<file path="src/rtl/fifo_rd_pkg.sv">
// fifo_rd_pkg: shared state encoding and sizing helper for the FIFO burst reader.
package fifo_rd_pkg;
   typedef enum logic [1:0] {IDLE, READ, DRAIN} rd_state_t;
   function automatic int len_w(input int maxburst);
      return $clog2(maxburst + 1);
   endfunction
endpackage

</file>
<file path="src/rtl/fifo_burst_reader_out_stage.sv">
// out_stage: one-entry valid/ready register carrying a data word and its last flag.
module out_stage #(
   parameter int busw = 32
) (
   input  logic            clk,
   input  logic            rst,
   input  logic            load,
   input  logic [busw-1:0] load_data,
   input  logic            load_last,
   input  logic            ready,
   output logic            valid,
   output logic [busw-1:0] data,
   output logic            last
);
   // load is only raised when the slot is free or being accepted, so a held word never changes
   always_ff @(posedge clk or negedge rst)
      if (!rst) begin
         valid <= 1'b0;
         data  <= '0;
         last  <= 1'b0;
      end else if (load) begin
         valid <= 1'b1;
         data  <= load_data;
         last  <= load_last;
      end else if (ready) begin
         valid <= 1'b0;
      end
endmodule

</file>
<file path="src/rtl/fifo_burst_reader.sv">
// fifo_burst_reader: pulls a commanded number of words from a show-ahead FIFO onto a
// valid/ready stream, flags the final word and reports a modular checksum.
module fifo_burst_reader
   import fifo_rd_pkg::*;
#(
   parameter int busw = 32,
   parameter int maxburst = 16,
   localparam int lw = len_w(maxburst)
) (
   input  logic            clk,
   input  logic            rst,
   input  logic            req_valid,
   input  logic [lw-1:0]   req_len,
   output logic            req_ready,
   input  logic            empty,
   input  logic [busw-1:0] fifo_data,
   output logic            pull,
   output logic            out_valid,
   output logic [busw-1:0] out_data,
   output logic            out_last,
   input  logic            out_ready,
   output logic            done,
   output logic [busw-1:0] csum
);
   rd_state_t state, state_nx;
   logic [lw-1:0] remain, len_c;
   logic [busw-1:0] acc;
   logic accept;
   assign len_c  = (req_len > lw'(maxburst)) ? lw'(maxburst) : req_len;
   assign accept = out_valid && out_ready;
   always_comb begin
      state_nx  = state;
      req_ready = state == IDLE;
      pull      = state == READ && !empty && remain != '0 && (!out_valid || out_ready);
      case (state)
         IDLE:    if (req_valid && len_c != '0) state_nx = READ;
         READ:    if (pull && remain == lw'(1)) state_nx = DRAIN;
         DRAIN:   if (accept && out_last) state_nx = IDLE;
         default: state_nx = IDLE;
      endcase
   end
   always_ff @(posedge clk or negedge rst)
      if (!rst) state <= IDLE;
      else state <= state_nx;
   // a zero-length command completes on its own with an empty checksum
   always_ff @(posedge clk or negedge rst)
      if (!rst) begin
         remain <= '0;
         acc    <= '0;
         done   <= 1'b0;
         csum   <= '0;
      end else begin
         done <= 1'b0;
         if (req_ready && req_valid) begin
            remain <= len_c;
            acc    <= '0;
            if (len_c == '0) begin
               done <= 1'b1;
               csum <= '0;
            end
         end
         if (pull) begin
            remain <= remain - lw'(1);
            acc    <= acc + fifo_data;
         end
         if (state == DRAIN && accept && out_last) begin
            done <= 1'b1;
            csum <= acc;
         end
      end
   out_stage #(.busw(busw)) u_out (
      .clk(clk),
      .rst(rst),
      .load(pull),
      .load_data(fifo_data),
      .load_last(remain == lw'(1)),
      .ready(out_ready),
      .valid(out_valid),
      .data(out_data),
      .last(out_last)
   );
endmodule
</file>
<file path="config.mk">
export PLATFORM = asap7
export DESIGN_NAME = fifo_burst_reader
export DESIGN_NICKNAME = d
export VERILOG_FILES = /design/src/rtl/fifo_rd_pkg.sv /design/src/rtl/fifo_burst_reader_out_stage.sv /design/src/rtl/fifo_burst_reader.sv
export SDC_FILE = /design/constraint.sdc
export NUM_CORES = 1
export LEC_CHECK = 0
export BUFFER_PORTS_ARGS = -buffer_cell BUFx2_ASAP7_75t_R
export CAP_MARGIN = 20
export CORE_AREA = 1 1 12.8 18.8
export CORNER = TC
export DETAILED_ROUTE_END_ITERATION = 16
export DIE_AREA = 0 0 13.8 19.8
export HOLD_SLACK_MARGIN = 12.0
export PLACE_DENSITY = 0.69
export SYNTH_ARGS = -nofsm -noshare
export SYNTH_HDL_FRONTEND = slang
export SYNTH_HIERARCHICAL = 1
export SYNTH_MINIMUM_KEEP_SIZE = 0
export SYNTH_SLANG_ARGS = --single-unit
</file>
<file path="constraint.sdc">
# times in ps, capacitances in fF
create_clock -name clk -period 490 [get_ports clk]
set_input_delay 49 -clock clk [delete_from_list [all_inputs] [get_ports clk]]
set_output_delay 49 -clock clk [all_outputs]
set_load 1 [all_outputs]
</file>
==> flow_results.org, run 1 <==
** STA
- At the pin with the least slew margin, the transition time is 209 ps.
- The hold violation count in the final report was 0.
- Final setup violation count :: 0
- Timing would allow up to 2.17 GHz.
- The worst pin sits at a relative slew slack of 0.345.
- The number of slew-limit violations in the final report is 0.
- The smallest clock period supported by the final layout is computed as 461 ps.
- Worst setup margin :: 29.1 ps
- Crit share post-route :: 0.941
- Setup repair after global routing left no endpoint under its margin.
- Worst setup skew after layout :: 7.03 ps
- Summed negative setup slack over all endpoints :: 0 ps

** Detailed routing
- Number of remaining DRC errors :: 0
- The pre-antenna-repair detailed-routing pass consisted of 4 iterations.
- DRT M2 WL :: 751 um
- Routed signal wires occupy layers up through M5.
- Dividing the detail-routed wire length by the instance count gives 1.98 um.
- M3 routed wirelength :: 1.20 mm
- Total M4 wirelength after detailed routing :: 150 um
- Once detail routing completed, the nets flagged for antenna violations numbered 0.
- Using the TritonRoute via totals, the vias-per-cell ratio works out to 6.80.
- The routed layout has 7462 vias.
- DRT Wirelength :: 2.18 mm
- The detailed router finished its first iteration with 133 violations.

** Setup path
- The startpoint identified for the worst register-to-register timing path is acc[0].
- In this run the worst path has a maximum fanout of 3.
- Crit-path most repeated cell :: AO221x1_ASAP7_75t_R
- The critical path is of the register to register type.
- The endpoint identified for the worst register-to-register timing path is acc[28].
- The kind of cell with the highest combined delay along the critical path is compound AO/OA/AOI/OAI gates.
- STA classifies the critical path startpoint as a register.
- For this run, the slowest stage of the critical path takes 71 ps.
- CP bufs+invs :: 2
- The number of cells on the worst reg-to-reg path is 13.
- Crit path cell chain :: INVx1, AND2x2, FAx1, INVx1, MAJx2, MAJx2, AO21x1, AO221x1, AO221x1, AO221x1, XOR2x2, AND3x1, AO21x1
- Crit path required time :: 545 ps
- STA classifies the critical path endpoint as a register.
- STA puts the critical path data arrival time at 516 ps.
- Cell with the biggest individual delay on the critical path :: DFFASRHQNx1_ASAP7_75t_R
- Across all register-to-register paths, the minimum setup slack is 29 ps.

** Status
- The run finished with clean final reports.

** Floorplan
- The floorplan step set the die height to 19.8 um.
- Die footprint :: 273 sq um
- Pin placement for this block handled 111 I/O pins.
- Effective utilization at floorplan :: 0.492
- The core region is 207 sq um.
- The floorplan has 65 rows.
- Die Width :: 13.8 um

** Place
- Buffers on Ports :: 110
- The HPWL after detailed placement is 1.63 mm.
- RePlAce Congestion :: 0.579
- Prior to clock tree synthesis, the placed netlist has a worst setup slack of 35.1 ps.

** GRT
- Entering global routing, the biggest net connects 67 pins.
- All-layer global routing usage :: 0.0963
- The number of global-route vias before repair was 6975.
- Total global routing overflow :: 0
- First-pass GRT wire length :: 3.36 mm

** Yosys
- In the synthesized netlist, the number of instances is 740.
- Predominant post-synthesis flop cell :: DFFASRHQNx1_ASAP7_75t_R
- After synthesis, the share of flip-flops with an asynchronous set or reset is 1.00.
- Averaged over all synthesized cells, the footprint is 0.137 sq um.
- During synthesis, Yosys emitted a total of 33 warnings.
- The share of the Yosys chip area taken by registers is 0.396.
- Counting distinct cell types in the post-synthesis netlist gives 43.
- The cell area that synthesis handed to floorplanning was 102 sq um.
- Synthesis inferred 106 register bits.

** Final layout
- After the last flow step, the layout net total stands at 1005.
- Count of filler cells inserted in the layout :: 1166
- Compared with the post-synthesis result, the final layout area differs by 16.8%.
- Final core utilization :: 0.574
- Diodes inserted :: 0
- In the final layout, the share of cells above drive strength 1 is 0.369.

** Clock tree
- The H-tree generated during clock tree synthesis spans 3 levels.
- In this run, CTS created clock tree buffers numbering 9.
- Largest buffer count on any clock path :: 2
- For this design, the sink count on the clock tree is 106.
- TritonCTS built the clock tree.
- CTS clk-pin slew, worst paths :: 35 ps
- Worst skew pair latency :: 72 ps
- In this run the clock root is driven by a BUFx4_ASAP7_75t_R.

** Min path
- The worst hold path passes through 3 cells.
- The worst hold path begins at fifo_data[9].
- The worst hold path belongs to the class input port to register.
- Terminating pin of the worst hold path :: u_out/data[9]

** Run
- Max-Cap Viols :: 0

** Power
- Maximum VDD drop :: 3.14 mV
- Power Total :: 1.53 mW
- For this design the ratio of total power to cell area is 12900 nW/um^2.
- For this design the static power due to leakage is 83.2 nW.
state kept, by name, indices dropped and copies added, names as in the netlist:
name and count:
state 2, u_out/data 32, u_out/valid 1, remain 5
acc 32, done 1, csum 32, u_out/last 1
worst max path at each step:
stage,end,depth (start not counted),startpoint
finish,acc[28],13,acc[0]
global route,pull,7,state[0]
CTS,acc[28],13,acc[0]
detailed placement,acc[30],13,acc[0]
global placement,acc[28],13,acc[0]
floorplan,acc[28],13,acc[0]
layout by cell type, fill, tap and decap left out, types with 3 or more instances in the layout:
| cell type | n |
|---|---|
| INVx1_ASAP7_75t_R | 116 |
| NAND2x1_ASAP7_75t_R | 20 |
| MAJx2_ASAP7_75t_R | 15 |
| OAI22x1_ASAP7_75t_R | 35 |
| OR2x4_ASAP7_75t_R | 5 |
| AO22x1_ASAP7_75t_R | 7 |
| OA211x2_ASAP7_75t_R | 15 |
| AND4x1_ASAP7_75t_R | 4 |
| BUFx2_ASAP7_75t_R | 121 |
| XOR2x2_ASAP7_75t_R | 17 |
| AOI21x1_ASAP7_75t_R | 8 |
| OAI21x1_ASAP7_75t_R | 25 |
| INVx3_ASAP7_75t_R | 4 |
| AO221x1_ASAP7_75t_R | 10 |
| OR3x1_ASAP7_75t_R | 7 |
| AO32x1_ASAP7_75t_R | 5 |
| OA21x2_ASAP7_75t_R | 10 |
| AND3x1_ASAP7_75t_R | 52 |
| AND2x2_ASAP7_75t_R | 90 |
| OR2x2_ASAP7_75t_R | 8 |
| NOR2x1_ASAP7_75t_R | 4 |
| XNOR2x2_ASAP7_75t_R | 35 |
| DFFASRHQNx1_ASAP7_75t_R | 106 |
| XNOR2x1_ASAP7_75t_R | 3 |
| AO21x2_ASAP7_75t_R | 8 |
| TIEHIx1_ASAP7_75t_R | 106 |
| AO21x1_ASAP7_75t_R | 93 |
| BUFx4_ASAP7_75t_R | 9 |
| BUFx3_ASAP7_75t_R | 8 |
report_power, final:
group / internal [mW] / switching, mW / total (mW)
registers: 0.418 / 0.101 / 0.519
logic: 0.448 / 0.424 / 0.872
clock network: 0.0416 / 0.0939 / 0.135
total: 0.908 / 0.619 / 1.53
metal layers:
metal	up-vias	GRT usage
M7	-	0
M6	0	0
M5	0	0.0275
M4	84	0.0230
M3	375	0.224
M2	4179	0.190
M1	2824	-
through the flow:
| step | hold slack (ps) | area, sq um | instances |
|---|---|---|---|
| after floorplan | 27.8 | 106 | 844 |
| after global placement | 56.4 | 116 | 1069 |
| after detailed placement | 57.1 | 116 | 1069 |
| after CTS | 12.1 | 118 | 1094 |
| after global routing | 12.4 | 119 | 1097 |
| final | 17.0 | 119 | 1097 |
area by class of cell:
class	count	area, sq um	share of cell area
sequential	106	40.2	0.339
tap	130	3.79	0.0320
timing repair buffer	130	9.67	0.0815
tie	106	4.64	0.0391
multi-input combinational	489	53.4	0.450
clock inverter	7	0.656	0.00553
inverter	120	5.35	0.0451
clock buffer	9	0.919	0.00775
Yosys cell counts (all sizes together) (11+ instances only):
cell type  count  area share
OAI21         25       0.029
OR2           13       0.013
AND3          52       0.045
AND2          90       0.078
DFFASRHQN    106        0.40
NAND2         20       0.017
OA211         15       0.017
AO221         11       0.016
AO21         101       0.088
BUF           23       0.025
XOR2          17       0.027
OAI22         35       0.050
XNOR2         38       0.060
INV          120       0.053
MAJ           15       0.019
cell families after synthesis:
family          synth area share
buf+inv                   0.0780
fa+ha+maj                 0.0214
compound gates             0.245
other cells             0.000861
xor+xnor                  0.0873
simple gates               0.172
flops                      0.396
tightest hold or removal path, stage by stage:
cell and delay [ps]:
BUFx2_ASAP7_75t_R 20, AND2x2_ASAP7_75t_R 21, AO21x1_ASAP7_75t_R 18
repair_timing:
| item | in CTS | in global routing |
|---|---|---|
| endpoints found under the hold margin | 13 | 3 |
| endpoints found under the setup margin | 0 | 0 |
| hold buffers | 9 | 3 |
| gates resized for setup | 0 | 0 |
| setup buffers | 0 | 0 |
(Power assumes the default switching activity.)
==> run 2, diff against run 1 <==
SETUP_SLACK_MARGIN = 40.0   (was not set)
clock period = 509 ps   (was 490 ps; I/O delays follow)
==> run 2 against run 1 <==
Compared with the run above: global-route usage is 0.11 points higher; die area stayed put; largest cell class unchanged; combinational power fell by 3.0%; largest power group unchanged; maximum frequency is 1.9% higher; worst hold slack gained 0.15 ps; highest routed layer unchanged; clock skew down 0.84 ps; count of clock-buffer cells in the layout stayed put.
==> flow_results.org, run 2 (same netlist as run 1, synthesis figures left out) <==
** Detailed routing
- Total M4 wirelength after detailed routing :: 146 um
- The detailed router placed 7443 vias in this run.
- The routed design uses 1.20 mm of M3 wire.
- The detailed router finished its first iteration with 188 violations.
- Total iterations of the first detailed-routing run :: 4
- DRT M2 WL :: 748 um
- Number of nets still failing antenna checks after routing :: 0
- Via density :: 6.76
- Number of remaining DRC errors :: 0
- DRT Wirelength :: 2.17 mm
- After detailed routing, the average wire length per cell comes to 1.97 um.

** GRT
- Total global routing overflow :: 0
- For this run, the total global-route usage over all layers was measured as 0.0974.
- Entering global routing, the biggest net connects 67 pins.
- The first global-routing pass estimated 3.39 mm of wire.
- Vias in the first global route :: 6939

** Clock tree
- CTS buffer count :: 9
- Post-cts sizing count :: 0
- The tree is rooted in a BUFx4_ASAP7_75t_R.
- CTS clk-pin slew, worst paths :: 33 ps
- For this design, the sink count on the clock tree is 106.
- TritonCTS built the clock tree.
- The clock passes through at most 2 buffers.
- # H-tree levels :: 3
- At the later pin of the worst-skew pair, clock insertion delay measures 71 ps.

** Final layout
- Share of final-layout standard cells stronger than drive strength 1 :: 0.372
- Number of nets at the end of the flow :: 1009
- Diodes inserted :: 0
- Most frequent standard cell in the layout excluding fill and tap cells :: BUFx2_ASAP7_75t_R
- Top flop regs :: acc x32, csum x32, u_out/data x32
- Signed area change from the synthesized netlist to the final layout :: 17.4%
- Most frequent cells in the layout :: BUFx2_ASAP7_75t_R, INVx1_ASAP7_75t_R, DFFASRHQNx1_ASAP7_75t_R, TIEHIx1_ASAP7_75t_R, AO21x1_ASAP7_75t_R

** Place
- RePlAce Congestion :: 0.584
- Detailed-placement wirelength estimate :: 1.64 mm
- The count of buffers added on input and output ports is 110.

** STA
- After layout, the minimum clock period comes to 452 ps.
- RSZ-0062 raised after global routing :: no
- Slew Limit Fails :: 0
- The hold violation count in the final report was 0.
- Hold timing on the final database bottoms out at a slack of 17.2 ps.
- Final setup violation count :: 0
- Crit share post-route :: 0.888
- Measured against its own limit, the worst slew margin works out to 0.272.
- Highest attainable clock frequency :: 2.21 GHz
- Summed negative setup slack over all endpoints :: 0 ps
- Worst setup skew after layout :: 6.20 ps
- For the pin with the worst max-slew slack, the measured transition is 233 ps.

** Floorplan
- The region available for standard cell placement spans 207 sq um.
- The floorplan step set the die height to 19.8 um.
- Die footprint :: 273 sq um
- Number of top-level pins :: 111
- The floorplan has 65 rows.
- For this configuration, the core starts out at a cell density of 0.492.
- Measured along the x axis, the die boundary spans 13.8 um.

** Setup path
- Type of origin of the critical path :: register
- In this run the worst path has a maximum fanout of 3.
- Critical Setup Path Class :: register to register
- Data on the critical path arrives at its endpoint at 507 ps.
- Crit path required time :: 564 ps
- Worst Setup End Kind :: register

** Power
- Leakage power :: 83.9 nW
- The worst-case IR drop observed on VDD is 2.91 mV.
- Power density normalized to cell area :: 12400 nW/um^2

** Status
- Run status :: finished, final reports clean

** Min path
- Hold Crit Class :: input port to register

** Run
- Max-Cap Viols :: 0
[run 2: layout make-up]
cell class / count / area (sq um)
Fill cell: 1169 / 87.4
Multi-Input combinational cell: 489 / 53.4
Sequential cell: 106 / 40.2
Timing Repair Buffer: 134 / 10.0
Inverter: 120 / 5.35
Tie cell: 106 / 4.64
Tap cell: 130 / 3.79
Clock inverter: 7 / 0.962
Clock buffer: 9 / 0.919
[run 2: worst paths after layout]
| check | cells past startpoint | from | slack (ps) | to |
|---|---|---|---|---|
| worst max-delay path | 13 | acc[0] | 57 | acc[28] |
| worst min-delay path | 3 | fifo_data[10] | 17 | u_out/data[10] |
| worst max register to register | 13 | acc[0] | 57 | acc[28] |
| worst min register to register | 1 | csum[13] | 56 | csum[13] |
| max in group asynchronous | 3 | rst | 360 | remain[3] |
| min in group asynchronous | 2 | rst | 21 | u_out/data[13] |
[run 2: layer usage]
metal,global-route usage,vias up,share of wire
M7,0,-,0
M6,0,0,0
M5,0.0299,0,0.036
M4,0.0239,79,0.067
M3,0.224,356,0.55
M2,0.193,4175,0.34
M1,-,2833,-
[run 2: report_power, final]
part	internal [mW]	total (mW)	switching (mW)
Combinational	0.435	0.846	0.411
Sequential	0.402	0.499	0.0965
Clock	0.0414	0.135	0.0934
[run 2: critical path, stage by stage (launching register included)]
cell,delay (ps)
DFFASRHQNx1_ASAP7_75t_R,65
INVx1_ASAP7_75t_R,17
AND2x2_ASAP7_75t_R,26
FAx1_ASAP7_75t_R,28
INVx1_ASAP7_75t_R,17
MAJx2_ASAP7_75t_R,33
MAJx2_ASAP7_75t_R,32
AO21x1_ASAP7_75t_R,27
AO221x1_ASAP7_75t_R,38
AO221x1_ASAP7_75t_R,38
AO221x1_ASAP7_75t_R,35
XOR2x2_ASAP7_75t_R,37
AND3x1_ASAP7_75t_R,25
AO21x1_ASAP7_75t_R,17
[run 2: through the flow]
step                      worst slack [ps]  total power, mW  area [sq um]   util  instances
after floorplan                       76.0             1.19           106      -        844
after detailed placement              51.0             1.35           116  0.562       1069
final                                 56.9             1.48           119  0.577       1101
after CTS                             45.3             1.48           119  0.574       1094
after global routing                  39.8             1.54           119  0.577       1101
after global placement                60.9             1.34           116  0.562       1069
[run 2: timing repair]
item / 4_1_cts / 5_1_grt
endpoints found under the setup margin: 1 / 3
pin swaps: 0 / 1
endpoints found under the hold margin: 9 / 5
gates cloned: 0 / 0
setup buffers: 1 / 2
hold buffers: 8 / 5
==> run 3, diff against run 2 <==
REMOVE_ABC_BUFFERS = 1   (was not set)
==> run 3 against run 2 <==
Compared with the run above: non-clock buffer count decreased by 3; core utilization unchanged; wire length grew 2.0%; die area stayed put; clock power is 14% higher; register-to-register slack lost 6 ps; first-iteration DRC count rose by 16%; worst setup slack lost 6.1 ps; flip-flop and latch count did not move; cell count decreased by 0.27%; sequential power about the same; critical path type unchanged; critical endpoint unchanged; highest routed layer unchanged.
==> flow_results.org, run 3 (same netlist as run 1, synthesis figures left out) <==
** Place
- Routability-driven placement finished with a final weighted congestion of 0.582.
- Detailed-placement wirelength estimate :: 1.68 mm
- Prior to clock tree synthesis, the placed netlist has a worst setup slack of 49.7 ps.
- Buffers on Ports :: 110

** Detailed routing
- Number of remaining DRC errors :: 0
- Routed length per instance :: 2.02 um
- The detail route stage leaves a number of antenna-violating nets equal to 0.
- Summing over every cut layer, the via total after detailed routing is 7360.
- DRT Wirelength :: 2.21 mm
- Total iterations of the first detailed-routing run :: 4
- Detailed Route Iter0 Violations :: 218
- Using the TritonRoute via totals, the vias-per-cell ratio works out to 6.70.

** Run
- The tool flagged a number of max-cap violations equal to 0.

** STA
- For this run, the top clock speed supported by timing is 2.18 GHz.
- In the post-route analysis, the smallest setup slack over all paths is 50.8 ps.
- Crit share post-route :: 0.900
- At the pin with the least slew margin, the transition time is 185 ps.
- Clock period minus worst slack :: 458 ps
- Slew Limit Fails :: 0
- The hold violation count in the final report was 0.
- Clock skew on the completed layout was measured at 5.48 ps.
- Setup repair after global routing left no endpoint under its margin.
- Setup violations remaining at the end of the flow were counted as 0.
- Measured against its own limit, the worst slew margin works out to 0.421.

** Setup path
- Worst Setup End Kind :: register
- Arrival time at the worst endpoint :: 511 ps
- Critical Setup Path Class :: register to register
- Largest driver fanout on the critical path :: 3
- Data on the critical path is required at its endpoint by 562 ps.
- Type of origin of the critical path :: register

** Final layout
- Measured on the finished design, the core utilization comes to 0.577.
- Leaving out fill and tap cells, the most frequent cell in the layout is BUFx2_ASAP7_75t_R.
- The repair_antennas step left the layout with diodes totalling 0.
- Most frequent cells in the layout :: BUFx2_ASAP7_75t_R, INVx1_ASAP7_75t_R, DFFASRHQNx1_ASAP7_75t_R, TIEHIx1_ASAP7_75t_R, AO21x1_ASAP7_75t_R
- Share of final-layout standard cells stronger than drive strength 1 :: 0.370
- Signed area change from the synthesized netlist to the final layout :: 17.4%
- The largest registers in the layout are acc x32, csum x32, u_out/data x32.
- After filler insertion, the fill cell instance count of the layout stands at 1174.
- Number of nets at the end of the flow :: 1006

** Floorplan
- Effective utilization at floorplan :: 0.492
- For this design the top-level I/O count stands at 111.
- The die is 19.8 um tall.
- Die footprint :: 273 sq um
- After floorplanning, the core was divided into 65 placement rows.
- In this run the horizontal extent of the chip is 13.8 um.
- In this run the standard cell core region covers 207 sq um.

** GRT
- The number of global-route vias before repair was 7170.
- Entering global routing, the biggest net connects 56 pins.
- All-layer global routing usage :: 0.101
- Total global routing overflow :: 0
- First-pass GRT wire length :: 3.53 mm

** Power
- Power Total :: 1.50 mW
- In this run the static leakage power is 84.4 nW.
- Maximum VDD drop :: 3.21 mV
- Power density normalized to cell area :: 12600 nW/um^2

** Clock tree
- CTS buffer count :: 9
- Clock-pin slew was measured on the worst setup and hold paths at 31 ps.
- TritonCTS built the clock tree.
- Clock root buffer :: BUFx4_ASAP7_75t_R
- The clock tree synthesis step divided the H-tree into 3 levels.
- Post-cts sizing count :: 0
- At the later pin of the worst-skew pair, clock insertion delay measures 70 ps.
- The clock drives 106 sinks.
- Largest buffer count on any clock path :: 2

** Status
- Run status :: finished, final reports clean

** Min path
- In this run the worst hold path is classified as input port to async pin.
run 3: changes by cell type in the layout (fill, tap and decap cells not counted):
cell | previous run | this run
BUFx10_ASAP7_75t_R | 0 | 4
BUFx2_ASAP7_75t_R | 122 | 119
BUFx3_ASAP7_75t_R | 11 | 10
BUFx6f_ASAP7_75t_R | 1 | 2
CKINVDCx5p33_ASAP7_75t_R | 1 | 0
INVx5_ASAP7_75t_R | 2 | 1
INVx6_ASAP7_75t_R | 3 | 1
run 3: power by group:
part	switching [mW]	internal (mW)
clock network	0.0851	0.0685
logic	0.411	0.436
registers	0.0974	0.402
total	0.593	0.907
run 3: cell type report:
type,instances,area (sq um),share of cell area
Clock buffer,13,1.74,0.0146
Timing Repair Buffer,131,9.84,0.0825
Tie cell,106,4.64,0.0389
Clock inverter,3,0.306,0.00257
Inverter,120,5.35,0.0449
Sequential cell,106,40.2,0.337
Tap cell,130,3.79,0.0318
Multi-Input combinational cell,489,53.4,0.448
run 3: worst max-delay path, stage by stage, from the launching register on:
cell and delay [ps]:
DFFASRHQNx1_ASAP7_75t_R 70, INVx1_ASAP7_75t_R 18, AND2x2_ASAP7_75t_R 27, FAx1_ASAP7_75t_R 28, INVx1_ASAP7_75t_R 17, MAJx2_ASAP7_75t_R 34
MAJx2_ASAP7_75t_R 32, AO21x1_ASAP7_75t_R 26, AO221x1_ASAP7_75t_R 37, AO221x1_ASAP7_75t_R 39, AO221x1_ASAP7_75t_R 35, XOR2x2_ASAP7_75t_R 37
AND3x1_ASAP7_75t_R 25, AO21x1_ASAP7_75t_R 16
run 3: worst paths after layout:
check	start	to	slack [ps]	cells after the start
worst max-delay path	acc[0]	acc[28]	51	13
worst min-delay path	rst	u_out/data[22]	18	2
worst max register to register	acc[0]	acc[28]	51	13
worst min register to register	acc[31]	csum[31]	54	1
max in group asynchronous	rst	u_out/data[7]	367	3
min in group clk	fifo_data[30]	u_out/data[30]	19	3
run 3: repair_timing:
action | CTS | global route
hold buffers | 6 | 4
endpoints found under the setup margin | 0 | 3
setup buffers | 0 | 3
endpoints found under the hold margin | 56 | 4
run 3: metrics by stage:
stage	TNS (ps)	hold slack [ps]	instances	instance area [sq um]
after global routing	0	13.3	1098	119
final	0	18.3	1098	119
after CTS	0	13.6	1091	119
after detailed placement	0	57.5	1069	116
after floorplan	-10107	29.7	821	104
after global placement	0	56.8	1069	116
run 3: per-layer routing:
metal  wire length [um]  global-route usage  vias up
M1                    -                   -     2826
M2                  704               0.188     4101
M3                 1280               0.243      346
M4                  145              0.0258       87
M5                   88              0.0313        0
M6                    0                   0        0
M7                    0                   0        -
